## src/rtl/debug_cmd_ctrl_pkg.sv

```systemverilog
// Shared constants, state encoding and opcode decode for the debug command front end.
// Build option: DBG_CMD_CHECKSUM_EN adds an XOR checksum byte to every command and response frame.
package debug_cmd_ctrl_pkg;

    localparam int DEBUG_WIDTH = 3;

    localparam logic [DEBUG_WIDTH-1:0] DEBUG_IDLE  = 3'd0;
    localparam logic [DEBUG_WIDTH-1:0] DEBUG_PCRD  = 3'd1;
    localparam logic [DEBUG_WIDTH-1:0] DEBUG_ICRD  = 3'd2;
    localparam logic [DEBUG_WIDTH-1:0] DEBUG_ICWR  = 3'd3;
    localparam logic [DEBUG_WIDTH-1:0] DEBUG_REGRD = 3'd4;
    localparam logic [DEBUG_WIDTH-1:0] DEBUG_DCRD  = 3'd5;

    localparam logic [7:0] DBG_OPC_PCRD  = 8'h01;
    localparam logic [7:0] DBG_OPC_ICRD  = 8'h02;
    localparam logic [7:0] DBG_OPC_ICWR  = 8'h03;
    localparam logic [7:0] DBG_OPC_REGRD = 8'h04;
    localparam logic [7:0] DBG_OPC_DCRD  = 8'h05;

    localparam logic [7:0] DBG_ACK = 8'hA5;
    localparam logic [7:0] DBG_ERR = 8'hEE;

`ifdef DBG_CMD_CHECKSUM_EN
    localparam bit CHK_EN = 1'b1;
`else
    localparam bit CHK_EN = 1'b0;
`endif

    typedef enum logic [2:0] {
        ST_IDLE,
        ST_HDR,
        ST_DATA,
        ST_CHK,
        ST_EXEC,
        ST_SETTLE,
        ST_RESP
    } state_t;

    function automatic logic [DEBUG_WIDTH-1:0] opc_to_code(input logic [7:0] opc);
        case (opc)
            DBG_OPC_PCRD:  return DEBUG_PCRD;
            DBG_OPC_ICRD:  return DEBUG_ICRD;
            DBG_OPC_ICWR:  return DEBUG_ICWR;
            DBG_OPC_REGRD: return DEBUG_REGRD;
            DBG_OPC_DCRD:  return DEBUG_DCRD;
            default:       return DEBUG_IDLE;
        endcase
    endfunction

    function automatic logic opc_known(input logic [7:0] opc);
        return opc_to_code(opc) != DEBUG_IDLE;
    endfunction

endpackage

```

## src/rtl/debug_cmd_ctrl_rsp_ser.sv

```systemverilog
// Byte serializer for responses: emits 1 or 4 little-endian bytes of a word over valid/ready,
// followed by an XOR byte when DBG_CMD_CHECKSUM_EN is defined.
module dbg_rsp_ser
    import debug_cmd_ctrl_pkg::*;
(
    input  logic        clk,
    input  logic        rst_n,
    input  logic        load,
    input  logic [31:0] word,
    input  logic        multi,
    input  logic        rsp_ready,
    output logic        rsp_valid,
    output logic [7:0]  rsp_data,
    output logic        done
);

    logic [23:0] word_reg;
    logic [2:0]  cnt_reg;
    logic [7:0]  chk_reg;
    logic [7:0]  data_reg;
    logic        valid_reg;
    logic        fire;

    assign fire      = valid_reg & rsp_ready;
    assign done      = fire && (cnt_reg == 3'd0);
    assign rsp_valid = valid_reg;
    assign rsp_data  = data_reg;

    // cnt_reg counts bytes still to follow the one currently presented.
    always_ff @(posedge clk or negedge rst_n) begin
        if (!rst_n) begin
            word_reg  <= '0;
            cnt_reg   <= '0;
            chk_reg   <= '0;
            data_reg  <= '0;
            valid_reg <= 1'b0;
        end else if (load) begin
            data_reg  <= word[7:0];
            word_reg  <= word[31:8];
            chk_reg   <= word[7:0];
            valid_reg <= 1'b1;
            cnt_reg   <= (multi ? 3'd3 : 3'd0) + (CHK_EN ? 3'd1 : 3'd0);
        end else if (fire) begin
            if (cnt_reg == 3'd0) begin
                valid_reg <= 1'b0;
            end else begin
                cnt_reg <= cnt_reg - 3'd1;
                if (CHK_EN && cnt_reg == 3'd1) begin
                    data_reg <= chk_reg;
                end else begin
                    data_reg <= word_reg[7:0];
                    word_reg <= {8'h00, word_reg[23:8]};
                    chk_reg  <= chk_reg ^ word_reg[7:0];
                end
            end
        end
    end

endmodule

```

## src/rtl/debug_cmd_ctrl.sv

```systemverilog
// Host-side debug command front end: assembles byte-serial commands, drives io_control for a
// fixed hold window and returns the result bytes. DBG_CMD_CHECKSUM_EN enables XOR-checked frames.
module debug_cmd_ctrl
    import debug_cmd_ctrl_pkg::*;
#(
    parameter int DATA_WIDTH  = 32,
    parameter int IADDR_WIDTH = 12,
    parameter int DADDR_WIDTH = 12,
    parameter int RADDR_WIDTH = 5,
    parameter int PC_WIDTH    = 12,
    parameter int HOLD_CYCLES = 3
) (
    input  logic                   clk,
    input  logic                   rst_n,
    input  logic                   host_valid_i,
    input  logic [7:0]             host_data_i,
    output logic                   host_ready_o,
    output logic                   rsp_valid_o,
    output logic [7:0]             rsp_data_o,
    input  logic                   rsp_ready_i,
    output logic [DEBUG_WIDTH-1:0] debug_o,
    output logic [IADDR_WIDTH-1:0] icache_addr_o,
    output logic [DATA_WIDTH-1:0]  icache_wdata_o,
    output logic [RADDR_WIDTH-1:0] reg_raddr_o,
    output logic [DADDR_WIDTH-1:0] dcache_raddr_o,
    input  logic [PC_WIDTH-1:0]    pc_i,
    input  logic [DATA_WIDTH-1:0]  icache_rdata_i,
    input  logic [DATA_WIDTH-1:0]  reg_rdata_i,
    input  logic [DATA_WIDTH-1:0]  dcache_rdata_i
);

    localparam int HOLD_W = $clog2(HOLD_CYCLES + 1);

    state_t                state_reg, state_next;
    logic [1:0]            byte_cnt_reg, byte_cnt_next;
    logic [7:0]            opc_reg, opc_next;
    logic [15:0]           addr_reg, addr_next;
    logic [DATA_WIDTH-1:0] wdata_reg, wdata_next;
    logic [7:0]            chk_reg, chk_next;
    logic [HOLD_W-1:0]     hold_reg, hold_next;
    logic                  ready_reg;
    logic                  accept;
    logic                  exec_enter;
    logic                  ser_load, ser_multi, ser_done;
    logic [31:0]           ser_word;

    assign accept       = host_valid_i & ready_reg;
    assign host_ready_o = ready_reg;
    assign debug_o      = (state_reg == ST_EXEC) ? opc_to_code(opc_reg) : DEBUG_IDLE;

    always_comb begin
        state_next    = state_reg;
        byte_cnt_next = byte_cnt_reg;
        opc_next      = opc_reg;
        addr_next     = addr_reg;
        wdata_next    = wdata_reg;
        chk_next      = chk_reg;
        hold_next     = hold_reg;
        exec_enter    = 1'b0;
        ser_load      = 1'b0;
        ser_multi     = 1'b0;
        ser_word      = {24'h0, DBG_ERR};
        case (state_reg)
            ST_IDLE: if (accept) begin
                opc_next      = host_data_i;
                chk_next      = host_data_i;
                byte_cnt_next = 2'd0;
                state_next    = ST_HDR;
            end
            ST_HDR: if (accept) begin
                chk_next = chk_reg ^ host_data_i;
                if (byte_cnt_reg == 2'd0) begin
                    addr_next[7:0] = host_data_i;
                    byte_cnt_next  = 2'd1;
                end else begin
                    addr_next[15:8] = host_data_i;
                    byte_cnt_next   = 2'd0;
                    if (opc_reg == DBG_OPC_ICWR) begin
                        state_next = ST_DATA;
                    end else if (CHK_EN) begin
                        state_next = ST_CHK;
                    end else if (opc_known(opc_reg)) begin
                        state_next = ST_EXEC;
                        exec_enter = 1'b1;
                    end else begin
                        state_next = ST_RESP;
                        ser_load   = 1'b1;
                    end
                end
            end
            ST_DATA: if (accept) begin
                chk_next = chk_reg ^ host_data_i;
                wdata_next[{byte_cnt_reg, 3'b000} +: 8] = host_data_i;
                byte_cnt_next = byte_cnt_reg + 2'd1;
                if (byte_cnt_reg == 2'd3) begin
                    if (CHK_EN) begin
                        state_next = ST_CHK;
                    end else begin
                        state_next = ST_EXEC;
                        exec_enter = 1'b1;
                    end
                end
            end
            ST_CHK: if (accept) begin
                if (host_data_i == chk_reg && opc_known(opc_reg)) begin
                    state_next = ST_EXEC;
                    exec_enter = 1'b1;
                end else begin
                    state_next = ST_RESP;
                    ser_load   = 1'b1;
                end
            end
            ST_EXEC: begin
                if (hold_reg == '0) state_next = ST_SETTLE;
                else                hold_next  = hold_reg - 1'b1;
            end
            ST_SETTLE: begin
                // io_control result registers are settled by now; capture straight into the serializer.
                ser_load   = 1'b1;
                ser_multi  = 1'b1;
                state_next = ST_RESP;
                case (opc_reg)
                    DBG_OPC_PCRD:  ser_word = 32'(pc_i);
                    DBG_OPC_ICRD:  ser_word = icache_rdata_i;
                    DBG_OPC_REGRD: ser_word = reg_rdata_i;
                    DBG_OPC_DCRD:  ser_word = dcache_rdata_i;
                    default: begin
                        ser_word  = {24'h0, DBG_ACK};
                        ser_multi = 1'b0;
                    end
                endcase
            end
            ST_RESP: if (ser_done) state_next = ST_IDLE;
            default: state_next = ST_IDLE;
        endcase
        if (exec_enter) hold_next = HOLD_W'(HOLD_CYCLES - 1);
    end

    always_ff @(posedge clk or negedge rst_n) begin
        if (!rst_n) begin
            state_reg      <= ST_IDLE;
            byte_cnt_reg   <= '0;
            opc_reg        <= '0;
            addr_reg       <= '0;
            wdata_reg      <= '0;
            chk_reg        <= '0;
            hold_reg       <= '0;
            ready_reg      <= 1'b0;
            icache_addr_o  <= '0;
            icache_wdata_o <= '0;
            reg_raddr_o    <= '0;
            dcache_raddr_o <= '0;
        end else begin
            state_reg    <= state_next;
            byte_cnt_reg <= byte_cnt_next;
            opc_reg      <= opc_next;
            addr_reg     <= addr_next;
            wdata_reg    <= wdata_next;
            chk_reg      <= chk_next;
            hold_reg     <= hold_next;
            ready_reg    <= (state_next inside {ST_IDLE, ST_HDR, ST_DATA, ST_CHK});
            // Target-facing outputs change only at EXEC entry so they are stable for the whole window.
            if (exec_enter) begin
                icache_addr_o  <= addr_next[IADDR_WIDTH-1:0];
                icache_wdata_o <= wdata_next;
                reg_raddr_o    <= addr_next[RADDR_WIDTH-1:0];
                dcache_raddr_o <= addr_next[DADDR_WIDTH-1:0];
            end
        end
    end

    dbg_rsp_ser u_rsp_ser (
        .clk       (clk),
        .rst_n     (rst_n),
        .load      (ser_load),
        .word      (ser_word),
        .multi     (ser_multi),
        .rsp_ready (rsp_ready_i),
        .rsp_valid (rsp_valid_o),
        .rsp_data  (rsp_data_o),
        .done      (ser_done)
    );

endmodule

```

## config.mk

```make
export PLATFORM = ihp-sg13g2
export DESIGN_NAME = debug_cmd_ctrl
export DESIGN_NICKNAME = d
export VERILOG_FILES = /design/src/rtl/debug_cmd_ctrl_pkg.sv /design/src/rtl/debug_cmd_ctrl_rsp_ser.sv /design/src/rtl/debug_cmd_ctrl.sv
export SDC_FILE = /design/constraint.sdc
export NUM_CORES = 1
export LEC_CHECK = 0
export ABC_CLOCK_PERIOD_IN_PS = 1400
export BUFFER_PORTS_ARGS = -buffer_cell sg13g2_buf_2
export CAP_MARGIN = 5
export CORE_MARGIN = 20
export CORE_UTILIZATION = 49
export DETAILED_ROUTE_END_ITERATION = 12
export GPL_TIMING_DRIVEN = 0
export PLACE_DENSITY_LB_ADDON = 0.08
export RECOVER_POWER = 25
export SLEW_MARGIN = 20
export SYNTH_ARGS = -nofsm -noshare
export SYNTH_HDL_FRONTEND = slang
export SYNTH_SLANG_ARGS = --single-unit
```

## constraint.sdc

```tcl
create_clock -name clk -period 1.4 [get_ports clk]
set_input_delay 0.14 -clock clk [delete_from_list [all_inputs] [get_ports clk]]
set_output_delay 0.14 -clock clk [all_outputs]
set_load 0.01 [all_outputs]
```

## ihp-sg13g2_excerpts/config.mk

```make
# Excerpt of ihp-sg13g2/config.mk
# The design's config.mk overrides what is set with ?=.
export DONT_USE_CELLS += \
sg13g2_lgcp_1 \
sg13g2_sighold \
sg13g2_slgcp_1 \
sg13g2_dfrbp_2
export CORE_MARGIN ?= 17.5
export PLACE_DENSITY ?= 0.65
export MIN_ROUTING_LAYER    ?= Metal2
export MAX_ROUTING_LAYER    ?= Metal5
```

## ihp-sg13g2_excerpts/tech.lef

```lef
# Excerpt of ihp-sg13g2/lef/sg13g2_tech.lef
LAYER Metal1
  TYPE ROUTING ;
  DIRECTION HORIZONTAL ;
  PITCH 0.42 ;
  WIDTH 0.16 ;
END Metal1
LAYER Metal2
  TYPE ROUTING ;
  DIRECTION VERTICAL ;
  PITCH 0.48 ;
  WIDTH 0.20 ;
END Metal2
LAYER Metal3
  TYPE ROUTING ;
  DIRECTION HORIZONTAL ;
  PITCH 0.42 ;
  WIDTH 0.20 ;
END Metal3
LAYER Metal4
  TYPE ROUTING ;
  DIRECTION VERTICAL ;
  PITCH 0.48 ;
  WIDTH 0.20 ;
END Metal4
LAYER Metal5
  TYPE ROUTING ;
  DIRECTION HORIZONTAL ;
  PITCH 0.42 ;
  WIDTH 0.20 ;
END Metal5
# Excerpt of ihp-sg13g2/lef/sg13g2_stdcell.lef
SITE CoreSite
  CLASS CORE ;
  SIZE 0.48 BY 3.78 ;
END CoreSite
```

## ihp-sg13g2_excerpts/setRC.tcl

```tcl
# Excerpt of ihp-sg13g2/setRC.tcl
# Resistance in kohm and capacitance in pF, per um of wire. Final timing uses extracted values instead.
set_layer_rc -layer Metal2 -resistance 2.53519E-03 -capacitance 1.69121E-04
set_layer_rc -layer Metal3 -resistance 1.54329E-03 -capacitance 1.82832E-04
set_layer_rc -layer Metal4 -resistance 6.31424E-04 -capacitance 1.66454E-04
set_layer_rc -layer Metal5 -resistance 6.84051E-04 -capacitance 8.57431E-05
set_wire_rc -signal -resistance 2.07259E-03 -capacitance 1.73072E-04
set_wire_rc -clock -resistance 2.48603E-03 -capacitance 1.44812E-04
```

## ihp-sg13g2_excerpts/cells.lib

```liberty
/* An excerpt, not the whole library; the values are those that the flow read. It holds, for a
   selection of cell families, the type with the most total area after synthesis (run 1). It also
   covers part of the worst setup path after layout (run 1). Delay tables are given for some arcs of
   that path. Other cells, attributes and tables are omitted. */
/* ihp-sg13g2/lib/sg13g2_stdcell_typ_1p20V_25C.lib */
library (sg13g2_stdcell_typ_1p20V_25C) {
  delay_model : table_lookup;
  capacitive_load_unit (1,pf);
  leakage_power_unit : "1pW";
  time_unit : "1ns";
  voltage_unit : "1V";
  nom_temperature : 25;
  nom_voltage : 1.2;
  operating_conditions (sg13g2_stdcell_typ_1p20V_25C) {
    process : 1;
    temperature : 25;
    voltage : 1.2;
  }
  lu_table_template (TIMING_DELAY_7x7ds1) {
    variable_1 : input_net_transition;
    variable_2 : total_output_net_capacitance;
  }
  cell (sg13g2_a22oi_1) {
    area : 10.8486;
    cell_leakage_power : 138.865;
    pin (Y) {
      direction : "output";
      function : "!((A1*A2)+(B1*B2))";
      max_capacitance : 0.3;
    }
    pin (A1) {
      direction : "input";
      capacitance : 0.00310361;
      rise_capacitance : 0.00308057;
      fall_capacitance : 0.00312665;
    }
    pin (A2) {
      direction : "input";
      capacitance : 0.00309569;
      rise_capacitance : 0.00314706;
      fall_capacitance : 0.00304433;
    }
    pin (B1) {
      direction : "input";
      capacitance : 0.00303787;
      rise_capacitance : 0.00317505;
      fall_capacitance : 0.0029007;
    }
    pin (B2) {
      direction : "input";
      capacitance : 0.00301539;
      rise_capacitance : 0.00307879;
      fall_capacitance : 0.002952;
    }
  }
  cell (sg13g2_buf_16) {
    area : 45.36;
    pin (X) {
      direction : "output";
      function : "A";
      max_capacitance : 4.8;
      timing () {
        related_pin : "A";
        timing_sense : positive_unate;
        timing_type : combinational;
        cell_fall (TIMING_DELAY_7x7ds1) {
          index_1 ("0.0186, 0.0966, 0.174, 0.3294, 0.6408, 1.263, 2.5074");
          index_2 ("0.001, 0.3744, 0.624, 1.0368, 1.728, 2.88, 4.8");
          values ( \
            "0.0631229, 0.12956, 0.165312, 0.223308, 0.320019, 0.480939, 0.749005", \
            "0.100157, 0.167888, 0.203552, 0.261638, 0.358405, 0.519348, 0.78702", \
            "0.124746, 0.194519, 0.230303, 0.288416, 0.385101, 0.546034, 0.813954", \
            "0.160312, 0.234926, 0.270804, 0.328902, 0.425571, 0.586231, 0.854067", \
            "0.208986, 0.292811, 0.329244, 0.386726, 0.482565, 0.643289, 0.910704", \
            "0.26891, 0.367907, 0.406347, 0.464199, 0.560185, 0.719694, 0.985989", \
            "0.346639, 0.465055, 0.50836, 0.569306, 0.66554, 0.826143, 1.0922" \
          );
        }
      }
    }
    pin (A) {
      direction : "input";
      capacitance : 0.0170499;
      rise_capacitance : 0.0173358;
      fall_capacitance : 0.016764;
    }
  }
  cell (sg13g2_dfrbpq_1) {
    area : 48.9888;
    cell_leakage_power : 510.516;
    pin (Q) {
      direction : "output";
      function : "IQ";
      max_capacitance : 0.3;
    }
    pin (CLK) {
      direction : "input";
      capacitance : 0.00276968;
      rise_capacitance : 0.00296935;
      fall_capacitance : 0.00253673;
    }
    pin (D) {
      direction : "input";
      capacitance : 0.00141962;
      rise_capacitance : 0.00140953;
      fall_capacitance : 0.00142972;
    }
    pin (RESET_B) {
      direction : "input";
      capacitance : 0.00508666;
      rise_capacitance : 0.00509659;
      fall_capacitance : 0.00507838;
    }
    ff (IQ,IQN) {
      clear : "RESET_B'";
      clocked_on : "CLK";
      next_state : "D";
    }
  }
  cell (sg13g2_mux2_1) {
    area : 18.144;
    cell_leakage_power : 246.339;
    pin (X) {
      direction : "output";
      function : "(!S*A0)+(S*A1)";
      max_capacitance : 0.3;
    }
    pin (A0) {
      direction : "input";
      capacitance : 0.00278055;
      rise_capacitance : 0.00282301;
      fall_capacitance : 0.00273808;
    }
    pin (A1) {
      direction : "input";
      capacitance : 0.00288461;
      rise_capacitance : 0.0029269;
      fall_capacitance : 0.00284232;
    }
    pin (S) {
      direction : "input";
      capacitance : 0.00505031;
      rise_capacitance : 0.00509659;
      fall_capacitance : 0.00500403;
    }
  }
  cell (sg13g2_nand4_1) {
    area : 10.8864;
    pin (Y) {
      direction : "output";
      function : "!(A*B*C*D)";
      max_capacitance : 0.3;
      timing () {
        related_pin : "A";
        timing_sense : negative_unate;
        timing_type : combinational;
        cell_fall (TIMING_DELAY_7x7ds1) {
          index_1 ("0.0186, 0.0966, 0.174, 0.3294, 0.6408, 1.263, 2.5074");
          index_2 ("0.001, 0.0234, 0.039, 0.0648, 0.108, 0.18, 0.3");
          values ( \
            "0.0571422, 0.23621, 0.358715, 0.560983, 0.899797, 1.46363, 2.40448", \
            "0.0832838, 0.269501, 0.392465, 0.595222, 0.934148, 1.49842, 2.43911", \
            "0.101703, 0.302745, 0.426483, 0.629321, 0.968394, 1.53301, 2.47339", \
            "0.128065, 0.362824, 0.492718, 0.69756, 1.03638, 1.60097, 2.54196", \
            "0.166688, 0.458366, 0.607765, 0.829731, 1.17673, 1.74079, 2.68016", \
            "0.222943, 0.598115, 0.783269, 1.04512, 1.43144, 2.02012, 2.9652", \
            "0.306275, 0.798252, 1.03454, 1.36326, 1.83016, 2.50546, 3.51282" \
          );
        }
      }
    }
    pin (A) {
      direction : "input";
      capacitance : 0.00287103;
      rise_capacitance : 0.00290247;
      fall_capacitance : 0.00283958;
    }
    pin (B) {
      direction : "input";
      capacitance : 0.00301034;
      rise_capacitance : 0.00310698;
      fall_capacitance : 0.00291369;
    }
    pin (C) {
      direction : "input";
      capacitance : 0.00302907;
      rise_capacitance : 0.00313842;
      fall_capacitance : 0.00291972;
    }
    pin (D) {
      direction : "input";
      capacitance : 0.00299934;
      rise_capacitance : 0.00312127;
      fall_capacitance : 0.00287742;
    }
  }
}
```

* Cells and area after synthesis (run 1), for the excerpt's cell types
Instances and area:
- dfrbpq_1 | count 148, area 7250.3 µm²
- mux2_1 | count 125, area 2268.0 µm²
- a22oi_1 | count 52, area 564.1 µm²
- buf_16 | count 4, area 181.4 µm²
- nand4_1 | count 4, area 43.5 µm²
- other types (28) | count 345, area 3146.2 µm²
- all cells | count 678, area 13453.6 µm²

* Slew, load and delay along the final worst setup path (run 1)
Extracted parasitics: loads include the wires, and delays are computed at the effective capacitance, not at the whole load.
Launch: path kind register -> register, clock arrival at the launching flip-flop 0.3710 ns
Arc by arc:
- dfrbpq_1 | timing arc CLK -> Q, edge in and out rise -> rise, wire delay to the input 0.0000 ns, input transition 0.0266 ns, fanout 1, output load 0.0069 pF, arc delay 0.1772 ns
- buf_4 | timing arc A -> X, edge in and out rise -> rise, wire delay to the input 0.0001 ns, input transition 0.0382 ns, fanout 3, output load 0.0214 pF, arc delay 0.0980 ns
- buf_4 | timing arc A -> X, edge in and out rise -> rise, wire delay to the input 0.0002 ns, input transition 0.0379 ns, fanout 8, output load 0.0428 pF, arc delay 0.1152 ns
- or3_1 | timing arc C -> X, edge in and out rise -> rise, wire delay to the input 0.0003 ns, input transition 0.0577 ns, fanout 3, output load 0.0113 pF, arc delay 0.1051 ns
- nand4_1 | timing arc C -> Y, edge in and out rise -> fall, wire delay to the input 0.0001 ns, input transition 0.0559 ns, fanout 2, output load 0.0065 pF, arc delay 0.1358 ns
- buf_1 | timing arc A -> X, edge in and out fall -> fall, wire delay to the input 0.0000 ns, input transition 0.1109 ns, fanout 2, output load 0.0076 pF, arc delay 0.1059 ns
- or2_1 | timing arc A -> X, edge in and out fall -> fall, wire delay to the input 0.0001 ns, input transition 0.0350 ns, fanout 1, output load 0.0050 pF, arc delay 0.1104 ns
- o21ai_1 | timing arc A1 -> Y, edge in and out fall -> rise, wire delay to the input 0.0000 ns, input transition 0.0334 ns, fanout 1, output load 0.0038 pF, arc delay 0.0920 ns
- nand4_1 | timing arc A -> Y, edge in and out rise -> fall, wire delay to the input 0.0000 ns, input transition 0.0820 ns, fanout 1, output load 0.0042 pF, arc delay 0.1047 ns
- buf_4 | timing arc A -> X, edge in and out fall -> fall, wire delay to the input 0.0000 ns, input transition 0.0924 ns, fanout 2, output load 0.0276 pF, arc delay 0.1164 ns
- buf_16 | timing arc A -> X, edge in and out fall -> fall, wire delay to the input 0.0006 ns, input transition 0.0366 ns, fanout 6, output load 0.0985 pF, arc delay 0.0880 ns
- buf_16 | timing arc A -> X, edge in and out fall -> fall, wire delay to the input 0.0007 ns, input transition 0.0337 ns, fanout 3, output load 0.0363 pF, arc delay 0.0765 ns
- buf_16 | timing arc A -> X, edge in and out fall -> fall, wire delay to the input 0.0003 ns, input transition 0.0230 ns, fanout 8, output load 0.0643 pF, arc delay 0.0762 ns
- mux2_1 | timing arc S -> X, edge in and out fall -> rise, wire delay to the input 0.0016 ns, input transition 0.0273 ns, fanout 1, output load 0.0063 pF, arc delay 0.1356 ns
End of the path: arrival time 1.9121 ns, required time 1.6523 ns, setup slack -0.2598 ns

==> run summary, run 1 <==
status -> finished with violations
failing checks -> fanout limit, setup timing
initial antenna violation count -> 0
mean area per synthesized cell -> 19.85 sq um
critical-path cell list -> buf_4 -> buf_4 -> or3_1 -> nand4_1 -> buf_1 -> or2_1 -> o21ai_1 -> nand4_1 -> buf_4 -> buf_16 -> buf_16 -> buf_16 -> mux2_1
GR Util All Layers -> 10.58%
Final Cycle Share -> 118.6%
cell area after placement -> 15700 sq um
hold_ws -> 32.66 ps
fin cells -> 1051
Post-Syn Nets -> 798
# rows -> 43
Crit. End Element -> flop
VDD IR-drop max -> 20.27 mV
Synth Instances -> 678
TritonCTS Buffers -> 49
Finish-stage setup viols -> 85
pin count of the biggest net entering global routing -> 17
CP max-delay cell -> dfrbpq_1
min cycle time layout -> 1660 ps
final WL -> 34620 microns
setup repair after global routing missed its margin -> true
Reg clk slew, reported paths -> 30 ps
synthesized area -> 13460 sq um
Post-route DRC -> 0
leakage power -> 683.8 nW
Worst Path Max Fanout -> 8
drt via density -> 6.208
Cells after DPL -> 940
WS Path Type -> flop to flop
Placer Congestion -> 0.5707
DRT Metal2 WL -> 18150 microns
Area Growth Syn to Fin -> 38.42%
fmax -> 602.5 MHz
Seq cells post-synth -> 148
Core ar. -> 26840 sq um
max incr delay on CP -> 180 ps
Die W -> 205.7 microns
Worst EP required -> 1650 ps
Worst Max-Slew Pin Slew -> 363.3 ps
Final WS setup -> -259.8 ps
die height -> 205.7 microns
die area -> 42320 sq um
Metal4 Wirelength -> 1123 microns
CP arrival -> 1910 ps
clk_skew -> 6.642 ps
Post-Place Setup Slack -> -931.5 ps
dpl hpwl -> 25820 microns
Distinct cells, synth -> 33
port bufs -> 189
Slew HR -> 85.51%
Max Buffers Root-to-Sink -> 3
first-pass GRT wire length -> 50140 microns
wire per inst -> 32.94 microns
CTS tree -> done
# nets final -> 1161
Initial Util -> 50.14%
DR vias -> 6525
pwr/cell area -> 971.5 nW/um^2
Non-Filler Cell Area, Final -> 18620 sq um
worst min path class -> input port to flop
grt ovf -> 0
share of cells above drive strength 1 -> 33.49%
final hold viol count -> 0
DRT Pass-1 Iters -> 5
tap cell count -> 0
max-fanout violation count -> 1
DRC marker count from the first detailed-route iteration -> 346
vias in the first global route -> 6779
root buffer cell -> buf_8
sequential-to-total area share from yosys stat -> 53.89%
I/O pin cnt -> 194
Max Cap Viol -> 0
# fillers -> 1212
Core Util, Final -> 69.40%
antenna cells -> 0
worst skew pair latency -> 370 ps
Final Power -> 18.09 mW
TritonCTS sink count -> 148
Antenna Violating Nets Remaining -> 0
H-tree levels -> 5
post-route setup TNS -> -14680 ps
CP Launch Type -> flop
Metal3 wire length -> 15310 microns
max-slew violations -> 0
synth warn -> 1
[Yosys cell counts]
| master | instances | area (sq um) |
|---|---|---|
| o21ai_1 | 58 | 526.2 |
| nand2_1 | 42 | 304.8 |
| nor3_2 | 2 | 32.66 |
| a22oi_1 | 52 | 564.1 |
| and4_2 | 1 | 16.33 |
| a221oi_1 | 3 | 43.55 |
| buf_1 | 36 | 261.3 |
| buf_2 | 17 | 154.2 |
| buf_16 | 4 | 181.4 |
| and3_1 | 2 | 25.40 |
| inv_1 | 29 | 157.9 |
| nor4_2 | 1 | 21.77 |
| buf_8 | 7 | 165.1 |
| nand3_1 | 11 | 99.79 |
| and2_1 | 9 | 81.65 |
| nor3_1 | 11 | 99.79 |
| nand2b_1 | 19 | 172.4 |
| nor4_1 | 11 | 119.8 |
| a21o_1 | 8 | 101.6 |
| nand2_2 | 1 | 10.89 |
| mux2_1 | 125 | 2268 |
| buf_4 | 6 | 87.09 |
| nand3b_1 | 1 | 12.70 |
| nor2_2 | 1 | 10.89 |
| dfrbpq_1 | 148 | 7250 |
| nor2b_1 | 7 | 63.50 |
| or3_1 | 2 | 25.40 |
| nor2_1 | 23 | 166.9 |
| a21oi_1 | 26 | 235.9 |
| or2_1 | 2 | 18.14 |
| xor2_1 | 8 | 116.1 |
| nand4_1 | 4 | 43.55 |
| and4_1 | 1 | 14.52 |
[report_power, final]
part / switching, mW / internal, mW
clock: 1.52 / 3.41
sequential: 0.433 / 7.77
combinational: 2.46 / 2.49
total: 4.42 / 13.7
[layer usage]
metal,track usage [%],vias to the layer above,part of all wire [%]
Metal5,0,-,0.092
Metal4,0.2019,3,3.2
Metal3,17.10,192,44
Metal2,26.05,3083,52
Metal1,-,3247,-
[critical path: cells and delay by family (launching register included)]
family,cells,cell delay [ps]
buf+inv,7,700
compound gates,1,90
simple gates,4,460
flops,1,180
mux,1,140
[layout by cell type (no fill, tap or decap), types with 3 or more instances in the layout]
cell           count
buf_2            211
dfrbpq_1         145
mux2_1           125
buf_1            103
buf_8             59
o21ai_1           58
a22oi_1           52
inv_1             40
nand2_1           38
buf_16            29
a21oi_1           25
buf_4             18
nand2b_1          18
nor2_1            15
nand3_1           11
dlygate4sd3_1     11
nor3_1             9
nor2_2             9
and2_1             8
xor2_1             8
a21o_1             8
nor4_2             6
nor4_1             6
nand2_2            5
nand4_1            4
nor3_2             4
nor2b_1            4
nor2b_2            3
a221oi_1           3
dfrbpq_2           3
[cells by family (layout without fill, tap and decap cells)]
| logic type | count (synthesis) | in the layout | synth area share, % |
|---|---|---|---|
| AND/OR/NAND/NOR | 151 | 151 | 9.966 |
| AO/OA/AOI/OAI | 147 | 147 | 10.94 |
| flip-flops | 148 | 148 | 53.89 |
| multiplexers | 125 | 125 | 16.86 |
| buffers and inverters | 99 | 472 | 7.485 |
| XOR/XNOR | 8 | 8 | 0.8631 |
[final timing paths]
path,start,to,slack [ps],cells past startpoint
hold reg to reg,u_rsp_ser.word_reg[6],u_rsp_ser.word_reg[6],290,2
max in group asynchronous,rst_n,u_rsp_ser.rsp_data[1],370,5
hold / removal,pc_i[4],u_rsp_ser.rsp_data[4],30,4
setup reg to reg,opc_reg[1],icache_wdata_o[28],-260,13
setup / recovery,opc_reg[1],icache_wdata_o[28],-260,13
min in group asynchronous,rst_n,wdata_reg[31],370,3
[repair_timing]
| item | CTS | global route |
|---|---|---|
| hold buffers | 11 | 0 |
| setup endpoints to repair | 146 | 139 |
| cloned | 0 | 0 |
| setup buffers | 18 | 29 |
| pin swaps | 11 | 27 |
| hold endpoints to repair | 15 | 0 |
| resized for setup | 104 | 38 |
[final cells by class]
class / count / area (sq um) / area share [%]
multi-input cells: 431 / 5334 / 28.64
plain buffers: 69 / 1029 / 5.524
clock inverters: 12 / 65.32 / 0.3507
clock buffers: 49 / 1504 / 8.076
repair buffers: 313 / 3277 / 17.59
inverters: 29 / 159.7 / 0.8573
flip-flops and latches: 148 / 7256 / 38.96
Note: power is estimated with default switching activity, not from simulation.
==> run 2: changes to the inputs <==
Settings changed: CORE_ASPECT_RATIO set to 1.75, CORE_UTILIZATION 49 to 50, MAX_ROUTING_LAYER set to Metal4, SYNTH_HIERARCHICAL set to 1.
==> run 2 against run 1 <==
Effect of this change:
- the flow still finishes with violations (fanout limit, setup timing)
- die area up 6.2%
- sequential cell count unchanged
- largest power group unchanged
- global-route usage up 5.9 points
- core utilization increased by 1.5 points
- count of clock-buffer cells in the layout unchanged
- non-clock buffer count is 43 higher
- combinational power rose by 31%
- cell count rose by 14%
- register-to-register slack about the same
- clock skew increased by 25 ps
==> run summary, run 2 <==
busiest layer in global routing -> Metal2 (unchanged)
WS Path Type -> flop to flop (unchanged)
grt Metal2 use -> 31.35% (was 26.05%)
clk_skew -> 31.60 ps (was 6.642 ps)
max-slew violations -> 0 (unchanged)
Post-Place Setup Slack -> -890.0 ps (was -931.5 ps)
worst skew pair latency -> 380 ps (was 370 ps)
# rows -> 59 (was 43)
R2R Path Start -> opc_reg[4] (was opc_reg[1])
Worst Setup SP -> opc_reg[4] (was opc_reg[1])
Slew HR -> 86.27% (was 85.51%)
most frequent cells in the layout -> 223 x buf_2, 146 x dfrbpq_1, 121 x buf_1 (was 211 x buf_2, 145 x dfrbpq_1, 125 x mux2_1)
synthesized area -> 14570 sq um (was 13460 sq um)
VDD IR-drop max -> 31.11 mV (was 20.27 mV)
leakage power -> 712.0 nW (was 683.8 nW)
Finish-stage setup viols -> 109 (was 85)
GR Util All Layers -> 16.52% (was 10.58%)
Hold Path Origin -> reg_rdata_i[12] (was pc_i[4])
# nets final -> 1305 (was 1161)
largest family of logic cells by synthesized area -> compound AO/OA/AOI/OAI gates (was multiplexers)
die area -> 44920 sq um (was 42320 sq um)
Synth Instances -> 801 (was 678)
max-fanout violation count -> 1 (unchanged)
area of the multi-input gates -> 6234 sq um (was 5334 sq um)
Metal4 Use GR -> 2.876% (was 0.2019%)
min cycle time layout -> 1653 ps (was 1660 ps)
final WL -> 41210 microns (was 34620 microns)
Final WS setup -> -253.1 ps (was -259.8 ps)
top-count cell post-synth -> dfrbpq_1 (unchanged)
post-synth top area cell -> dfrbpq_1 (unchanged)
pwr/cell area -> 985.2 nW/um^2 (was 971.5 nW/um^2)
root buffer cell -> buf_8 (unchanged)
die height -> 265.8 microns (was 205.7 microns)
CP Launch Type -> flop (unchanged)
complex-gate fraction of the synthesized area -> 14.55% (was 10.94%)
share of Yosys cell area claimed by the top area cell type -> 49.78% (was 53.89%)
most frequent cells after synthesis -> 148 x dfrbpq_1, 78 x mux2_1, 77 x o21ai_1 (was 148 x dfrbpq_1, 125 x mux2_1, 58 x o21ai_1)
grt ovf -> 0 (unchanged)
CP max-delay cell -> or4_1 (was dfrbpq_1)
Placer Congestion -> 0.7047 (was 0.5707)
fmax -> 604.9 MHz (was 602.5 MHz)
Post-Syn Nets -> 921 (was 798)
# fillers -> 1299 (was 1212)
Distinct cells, synth -> 36 (was 33)
DRC marker count from the first detailed-route iteration -> 509 (was 346)
Worst Path Max Fanout -> 6 (was 8)
Die W -> 169.0 microns (was 205.7 microns)
TritonCTS Buffers -> 49 (unchanged)
Area Growth Syn to Fin -> 39.59% (was 38.42%)
mux cell area share after synthesis -> 13.01% (was 16.86%)
dpl hpwl -> 30960 microns (was 25820 microns)
sequential-to-total area share from yosys stat -> 49.78% (was 53.89%)
DR vias -> 7863 (was 6525)
Seq cells post-synth -> 148 (unchanged)
DRT Pass-1 Iters -> 5 (unchanged)
mean area per synthesized cell -> 18.18 sq um (was 19.85 sq um)
final hold viol count -> 0 (unchanged)
drt via density -> 6.580 (was 6.208)
Max Buffers Root-to-Sink -> 3 (unchanged)
initial antenna violation count -> 0 (unchanged)
port bufs -> 192 (was 189)
Crit. End Element -> flop (unchanged)
critical-path cell list -> or4_1 -> nor4_2 -> buf_1 -> nand3_1 -> a21o_2 -> buf_8 -> buf_16 -> buf_2 -> buf_8 -> a21oi_2 -> a22oi_1 (was buf_4 -> buf_4 -> or3_1 -> nand4_1 -> buf_1 -> or2_1 -> o21ai_1 -> nand4_1 -> buf_4 -> buf_16 -> buf_16 -> buf_16 -> mux2_1)
vias in the first global route -> 7633 (was 6779)
setup repair after global routing missed its margin -> true (unchanged)
wire per inst -> 34.48 microns (was 32.94 microns)
CP arrival -> 1910 ps (about the same)
Most common cell on crit path -> buf_8
Core ar. -> 28690 sq um (was 26840 sq um)
max incr delay on CP -> 230 ps (was 180 ps)
tap cell count -> 0 (unchanged)
H-tree levels -> 5 (unchanged)
register area -> 7254 sq um (was 7256 sq um)
Worst EP required -> 1650 ps (about the same)
status -> finished with violations (unchanged)
synth warn -> 4 (was 1)
Initial Util -> 50.77% (was 50.14%)
Worst Path Buf+Inv -> 5 (was 7)
CTS tree -> done (unchanged)
antenna cells -> 0 (unchanged)
Simple-Gate Fraction of Synth Area -> 13.06% (was 9.966%)
Max Cap Viol -> 0 (unchanged)
I/O pin cnt -> 194 (unchanged)
failing checks -> fanout limit, setup timing (unchanged)
CP delay by family, top -> simple AND/OR/NAND/NOR gates (was buffers and inverters)
Reg clk slew, reported paths -> 30 ps (about the same)
first-pass GRT wire length -> 57880 microns (was 50140 microns)
Final Cycle Share -> 118.1% (was 118.6%)
main area contributors after synthesis -> dfrbpq_1 50%, mux2_1 9.7%, o21ai_1 4.8%, a22oi_1 3.9%, a21oi_1 3.9% (was dfrbpq_1 54%, mux2_1 17%, a22oi_1 4.2%, o21ai_1 3.9%, nand2_1 2.3%)
hold_ws -> 44.79 ps (was 32.66 ps)
pin count of the biggest net entering global routing -> 17 (unchanged)
Worst Max-Slew Pin Slew -> 344.3 ps (was 363.3 ps)
Synth Flop Type -> dfrbpq_1 (unchanged)
Antenna Violating Nets Remaining -> 0 (unchanged)
Post-route DRC -> 0 (unchanged)
commonest non-fill, non-tap cell in the layout -> buf_2 (unchanged)
GR Util Metal3 -> 15.61% (was 17.10%)
TritonCTS sink count -> 148 (unchanged)
xor/xnor share of the synthesized area -> 0.7973% (was 0.8631%)
share of cells above drive strength 1 -> 35.65% (was 33.49%)
worst min path class -> input port to flop (unchanged)
run 2: worst register-to-register path, stage delays in order (launching register included):
cell	delay (ps)
dfrbpq_2	190
or4_1	230
nor4_2	220
buf_1	120
nand3_1	80
a21o_2	220
buf_8	110
buf_16	80
buf_2	80
buf_8	70
a21oi_2	60
a22oi_1	70
run 2: path summary, 6_finish.rpt:
| check | end | slack (ps) | cells after the start |
|---|---|---|---|
| min in group asynchronous | state_reg[2] | 160 | 2 |
| hold reg to reg | u_rsp_ser/rsp_data[2] | 300 | 2 |
| setup reg to reg | u_rsp_ser/word_reg[8] | -250 | 11 |
| max in group asynchronous | addr_reg[10] | 370 | 5 |
| hold / removal | u_rsp_ser/word_reg[4] | 40 | 5 |
| setup / recovery | u_rsp_ser/word_reg[8] | -250 | 11 |
run 2: logic make-up (layout without fill, tap and decap cells):
| group | Yosys count | count (layout) |
|---|---|---|
| compound gates | 212 | 212 |
| buf+inv | 133 | 527 |
| mux | 102 | 102 |
| flops | 148 | 148 |
| simple gates | 198 | 198 |
| xor+xnor | 8 | 8 |
run 2: power by group:
part	switching (mW)	internal, mW	total (mW)
registers	0.586	7.98	8.57
clock network	1.55	3.41	4.97
logic	3.16	3.34	6.50
run 2: area by class of cell:
type | count | share of cell area (%)
flip-flops and latches | 148 | 35.68
clock buffers | 49 | 7.398
multi-input cells | 520 | 30.66
clock inverters | 12 | 0.3213
repair buffers | 337 | 18.76
inverters | 41 | 1.115
plain buffers | 88 | 6.068
run 2: timing repair:
| action | 4_1_cts | 5_1_grt |
|---|---|---|
| hold endpoints to repair | 0 | 3 |
| pin swaps | 15 | 20 |
| hold buffers | 0 | 3 |
| endpoints found under the setup margin | 112 | 120 |
| gates resized for setup | 135 | 59 |
| setup buffers | 36 | 26 |
run 2: per-stage QoR:
step           power [mW]  cell area, sq um  utilization, %  TNS, ps  cells
2_1_floorplan       11.64             14580               -   -198.3    801
4_1_cts             19.30             19610           68.35    -8245   1174
3_3_place_gp        13.30             16320           56.88  -124570    993
5_1_grt             20.81             20330           70.87   -27000   1195
6_report            20.03             20330           70.87   -15520   1195
3_5_place_dp        13.66             16960           59.13   -52400   1082
run 2: layer usage:
layer   vias to the layer above  share of wire, %  wire length [microns]
Metal1                     3739                 -                      -
Metal2                     3677                50                  20440
Metal3                      447                39                  15890
Metal4                        0                12                   4878
Metal5                        -                 0                      0
==> run 3: changes to the inputs <==
Settings changed: ABC_CLOCK_PERIOD_IN_PS 1400 to 1750, CAP_MARGIN 5 to 0, CORE_UTILIZATION 50 to 55, HOLD_SLACK_MARGIN set to 0.12.
Clock period 1.4 ns to 1.75 ns, I/O delays scaled along.
==> run 3 against run 2 <==
Effect of this change:
- count of clock-buffer cells in the layout did not move
- global-route usage rose by 0.54 points
- clock power fell by 21%
- largest power group unchanged
- maximum frequency fell by 0.61%
- critical endpoint is now icache_wdata_o[21]
- clock skew fell by 21 ps
- register-to-register slack improved by 340 ps
- the flow finishes with violations (fanout limit)
- core utilization rose by 3.6 points
- highest routed layer unchanged
- hold slack improved by 86 ps
- setup slack improved by 340 ps
- sequential share of layout area rose by 1.9 points
- critical path depth rose by 1
==> run summary, run 3 (same netlist as run 2, synthesis figures left out) <==
status -> finished with violations (unchanged)
CP arrival -> 1910 ps (about the same)
die height -> 255.3 microns (was 265.8 microns)
I/O pin cnt -> 194 (unchanged)
DR vias -> 7661 (was 7863)
# rows -> 56 (was 59)
drt via density -> 6.481 (was 6.580)
Initial Util -> 56.22% (was 50.77%)
commonest non-fill, non-tap cell in the layout -> buf_2 (unchanged)
# fillers -> 1114 (was 1299)
Sw Ratio -> 26.08% (was 26.43%)
Post-route DRC -> 0 (unchanged)
antenna cells -> 0 (unchanged)
first-pass GRT wire length -> 56740 microns (was 57880 microns)
tap cell count -> 0 (unchanged)
most frequent cells in the layout -> 226 x buf_2, 148 x dfrbpq_1, 119 x buf_1 (was 223 x buf_2, 146 x dfrbpq_1, 121 x buf_1)
R2R Path Start -> opc_reg[0] (was opc_reg[4])
Reg clk slew, reported paths -> 30 ps (about the same)
WS Path Type -> flop to flop (unchanged)
worst min path class -> input port to flop (unchanged)
TritonCTS Buffers -> 49 (unchanged)
Worst Setup SP -> opc_reg[0] (was opc_reg[4])
Area Growth Syn to Fin -> 32.54% (was 39.59%)
Metal3 wire length -> 14910 microns (was 15890 microns)
Max Cap Viol -> 0 (unchanged)
sequential share of power -> 45.5% (was 42.8%)
GR Util All Layers -> 17.06% (was 16.52%)
max-fanout violation count -> 1 (unchanged)
Worst Path Buf+Inv -> 7 (was 5)
CTS tree -> done (unchanged)
dpl hpwl -> 30030 microns (was 30960 microns)
Worst Path Max Fanout -> 8 (was 6)
VDD IR-drop max -> 15.59 mV (was 31.11 mV)
max incr delay on CP -> 200 ps (was 230 ps)
Worst EP required -> 1990 ps (was 1650 ps)
leakage power -> 579.9 nW (was 712.0 nW)
Hold Path Origin -> reg_rdata_i[28] (was reg_rdata_i[12])
Slew HR -> 84.34% (was 86.27%)
min cycle time layout -> 1663 ps (was 1653 ps)
Clk network pwr share -> 26.2% (was 24.8%)
Core Util, Final -> 74.51% (was 70.87%)
H-tree levels -> 5 (unchanged)
failing checks -> fanout limit (was fanout limit, setup timing)
worst skew pair latency -> 370 ps (was 380 ps)
Placer Congestion -> 0.6768 (was 0.7047)
# nets final -> 1292 (was 1305)
setup repair after global routing missed its margin -> false (was true)
CP Launch Type -> flop (unchanged)
DRT Pass-1 Iters -> 4 (was 5)
vias in the first global route -> 7612 (was 7633)
DRT Metal2 WL -> 19930 microns (was 20440 microns)
wire per inst -> 32.69 microns (was 34.48 microns)
CP delay by family, top -> buffers and inverters (was simple AND/OR/NAND/NOR gates)
final hold viol count -> 0 (unchanged)
CP max-delay cell -> a221oi_1 (was or4_1)
Metal4 Wirelength -> 3797 microns (was 4878 microns)
Antenna Violating Nets Remaining -> 0 (unchanged)
Core ar. -> 25910 sq um (was 28690 sq um)
Max Buffers Root-to-Sink -> 3 (unchanged)
die area -> 41620 sq um (was 44920 sq um)
pwr/cell area -> 778.3 nW/um^2 (was 985.2 nW/um^2)
DRC marker count from the first detailed-route iteration -> 538 (was 509)
Pint -> 11.11 mW (was 14.74 mW)
initial antenna violation count -> 0 (unchanged)
root buffer cell -> buf_8 (unchanged)
fmax -> 601.2 MHz (was 604.9 MHz)
post-route setup TNS -> 0 ps (was -15520 ps)
Most common cell on crit path -> buf_4 (was buf_8)
final WL -> 38640 microns (was 41210 microns)
Worst Max-Slew Pin Slew -> 392.6 ps (was 344.3 ps)
Finish-stage setup viols -> 0 (was 109)
Logic pwr share -> 28.2% (was 32.4%)
share of cells above drive strength 1 -> 29.78% (was 35.65%)
clk_skew -> 10.56 ps (was 31.60 ps)
max-slew violations -> 0 (unchanged)
Die W -> 163.0 microns (was 169.0 microns)
Final Cycle Share -> 95.05% (was 118.1%)
grt ovf -> 0 (unchanged)
Crit. End Element -> flop (unchanged)
critical-path cell list -> buf_4 -> buf_2 -> or3_1 -> nand4_1 -> buf_4 -> o21ai_1 -> a221oi_1 -> buf_8 -> buf_8 -> buf_16 -> buf_4 -> mux2_1 (was or4_1 -> nor4_2 -> buf_1 -> nand3_1 -> a21o_2 -> buf_8 -> buf_16 -> buf_2 -> buf_8 -> a21oi_2 -> a22oi_1)
TritonCTS sink count -> 148 (unchanged)
Psw -> 3.918 mW (was 5.295 mW)
port bufs -> 192 (unchanged)
pin count of the biggest net entering global routing -> 17 (unchanged)
## run 3: worst paths after layout
kind	slack, ps	endpoint	cells past startpoint
worst max register to register	90	icache_wdata_o[21]	12
worst min-delay path	130	u_rsp_ser/word_reg[20]	5
max in group asynchronous	710	icache_wdata_o[20]	5
worst min register to register	300	u_rsp_ser/rsp_data[4]	2
min in group asynchronous	380	wdata_reg[18]	3
worst max-delay path	90	icache_wdata_o[21]	12
## run 3: power by group through the flow
stage / clock network (mW) / registers [mW] / logic [mW]
2_1_floorplan: 0 / 6.80 / 2.50
3_5_place_dp: 0 / 6.87 / 4.02
4_1_cts: 3.95 / 6.84 / 4.14
6_report: 3.94 / 6.84 / 4.24
3_3_place_gp: 0 / 6.85 / 3.73
5_1_grt: 4.11 / 6.93 / 4.59
## run 3: layer usage
metal,global-route usage [%],up-vias,share of wire [%]
Metal1,-,3714,-
Metal2,33.07,3571,52
Metal3,16.31,376,39
Metal4,2.004,0,9.8
Metal5,-,-,0
## run 3: per-stage QoR
stage	setup WS (ps)	hold WS, ps	power [mW]	instances	area [sq um]
4_1_cts	0.1013	121.8	14.94	1178	19150
2_1_floorplan	229.5	272.0	9.302	801	14570
3_5_place_dp	-624.6	294.0	10.89	1082	16950
6_report	86.67	130.4	15.03	1182	19310
5_1_grt	2.324	126.6	15.62	1182	19310
3_3_place_gp	-488.1	289.6	10.58	993	16310
## run 3: what timing repair did
item,4_1_cts,5_1_grt
hold endpoints to repair,31,0
gates resized for setup,25,26
setup buffers,4,5
hold buffers,32,0
pin swaps,3,5
endpoints found under the setup margin,76,65
gates cloned,0,0
## run 3: layout make-up
| cell class | instances | area [sq um] | share of cell area (%) |
|---|---|---|---|
| Multi-Input combinational cell | 520 | 6066 | 31.42 |
| Clock buffer | 49 | 1504 | 7.791 |
| Sequential cell | 148 | 7250 | 37.56 |
| Timing Repair Buffer | 322 | 3150 | 16.32 |
| Inverter | 41 | 225.0 | 1.165 |
| Clock inverter | 12 | 65.32 | 0.3383 |
| Buffer | 90 | 1045 | 5.414 |
## run 3: worst register-to-register path, stage by stage (launching register included)
cell and delay [ps]:
dfrbpq_1 160, buf_4 70, buf_2 110, or3_1 170
nand4_1 50, buf_4 110, o21ai_1 60, a221oi_1 200
buf_8 130, buf_8 110, buf_16 90, buf_4 120
mux2_1 170
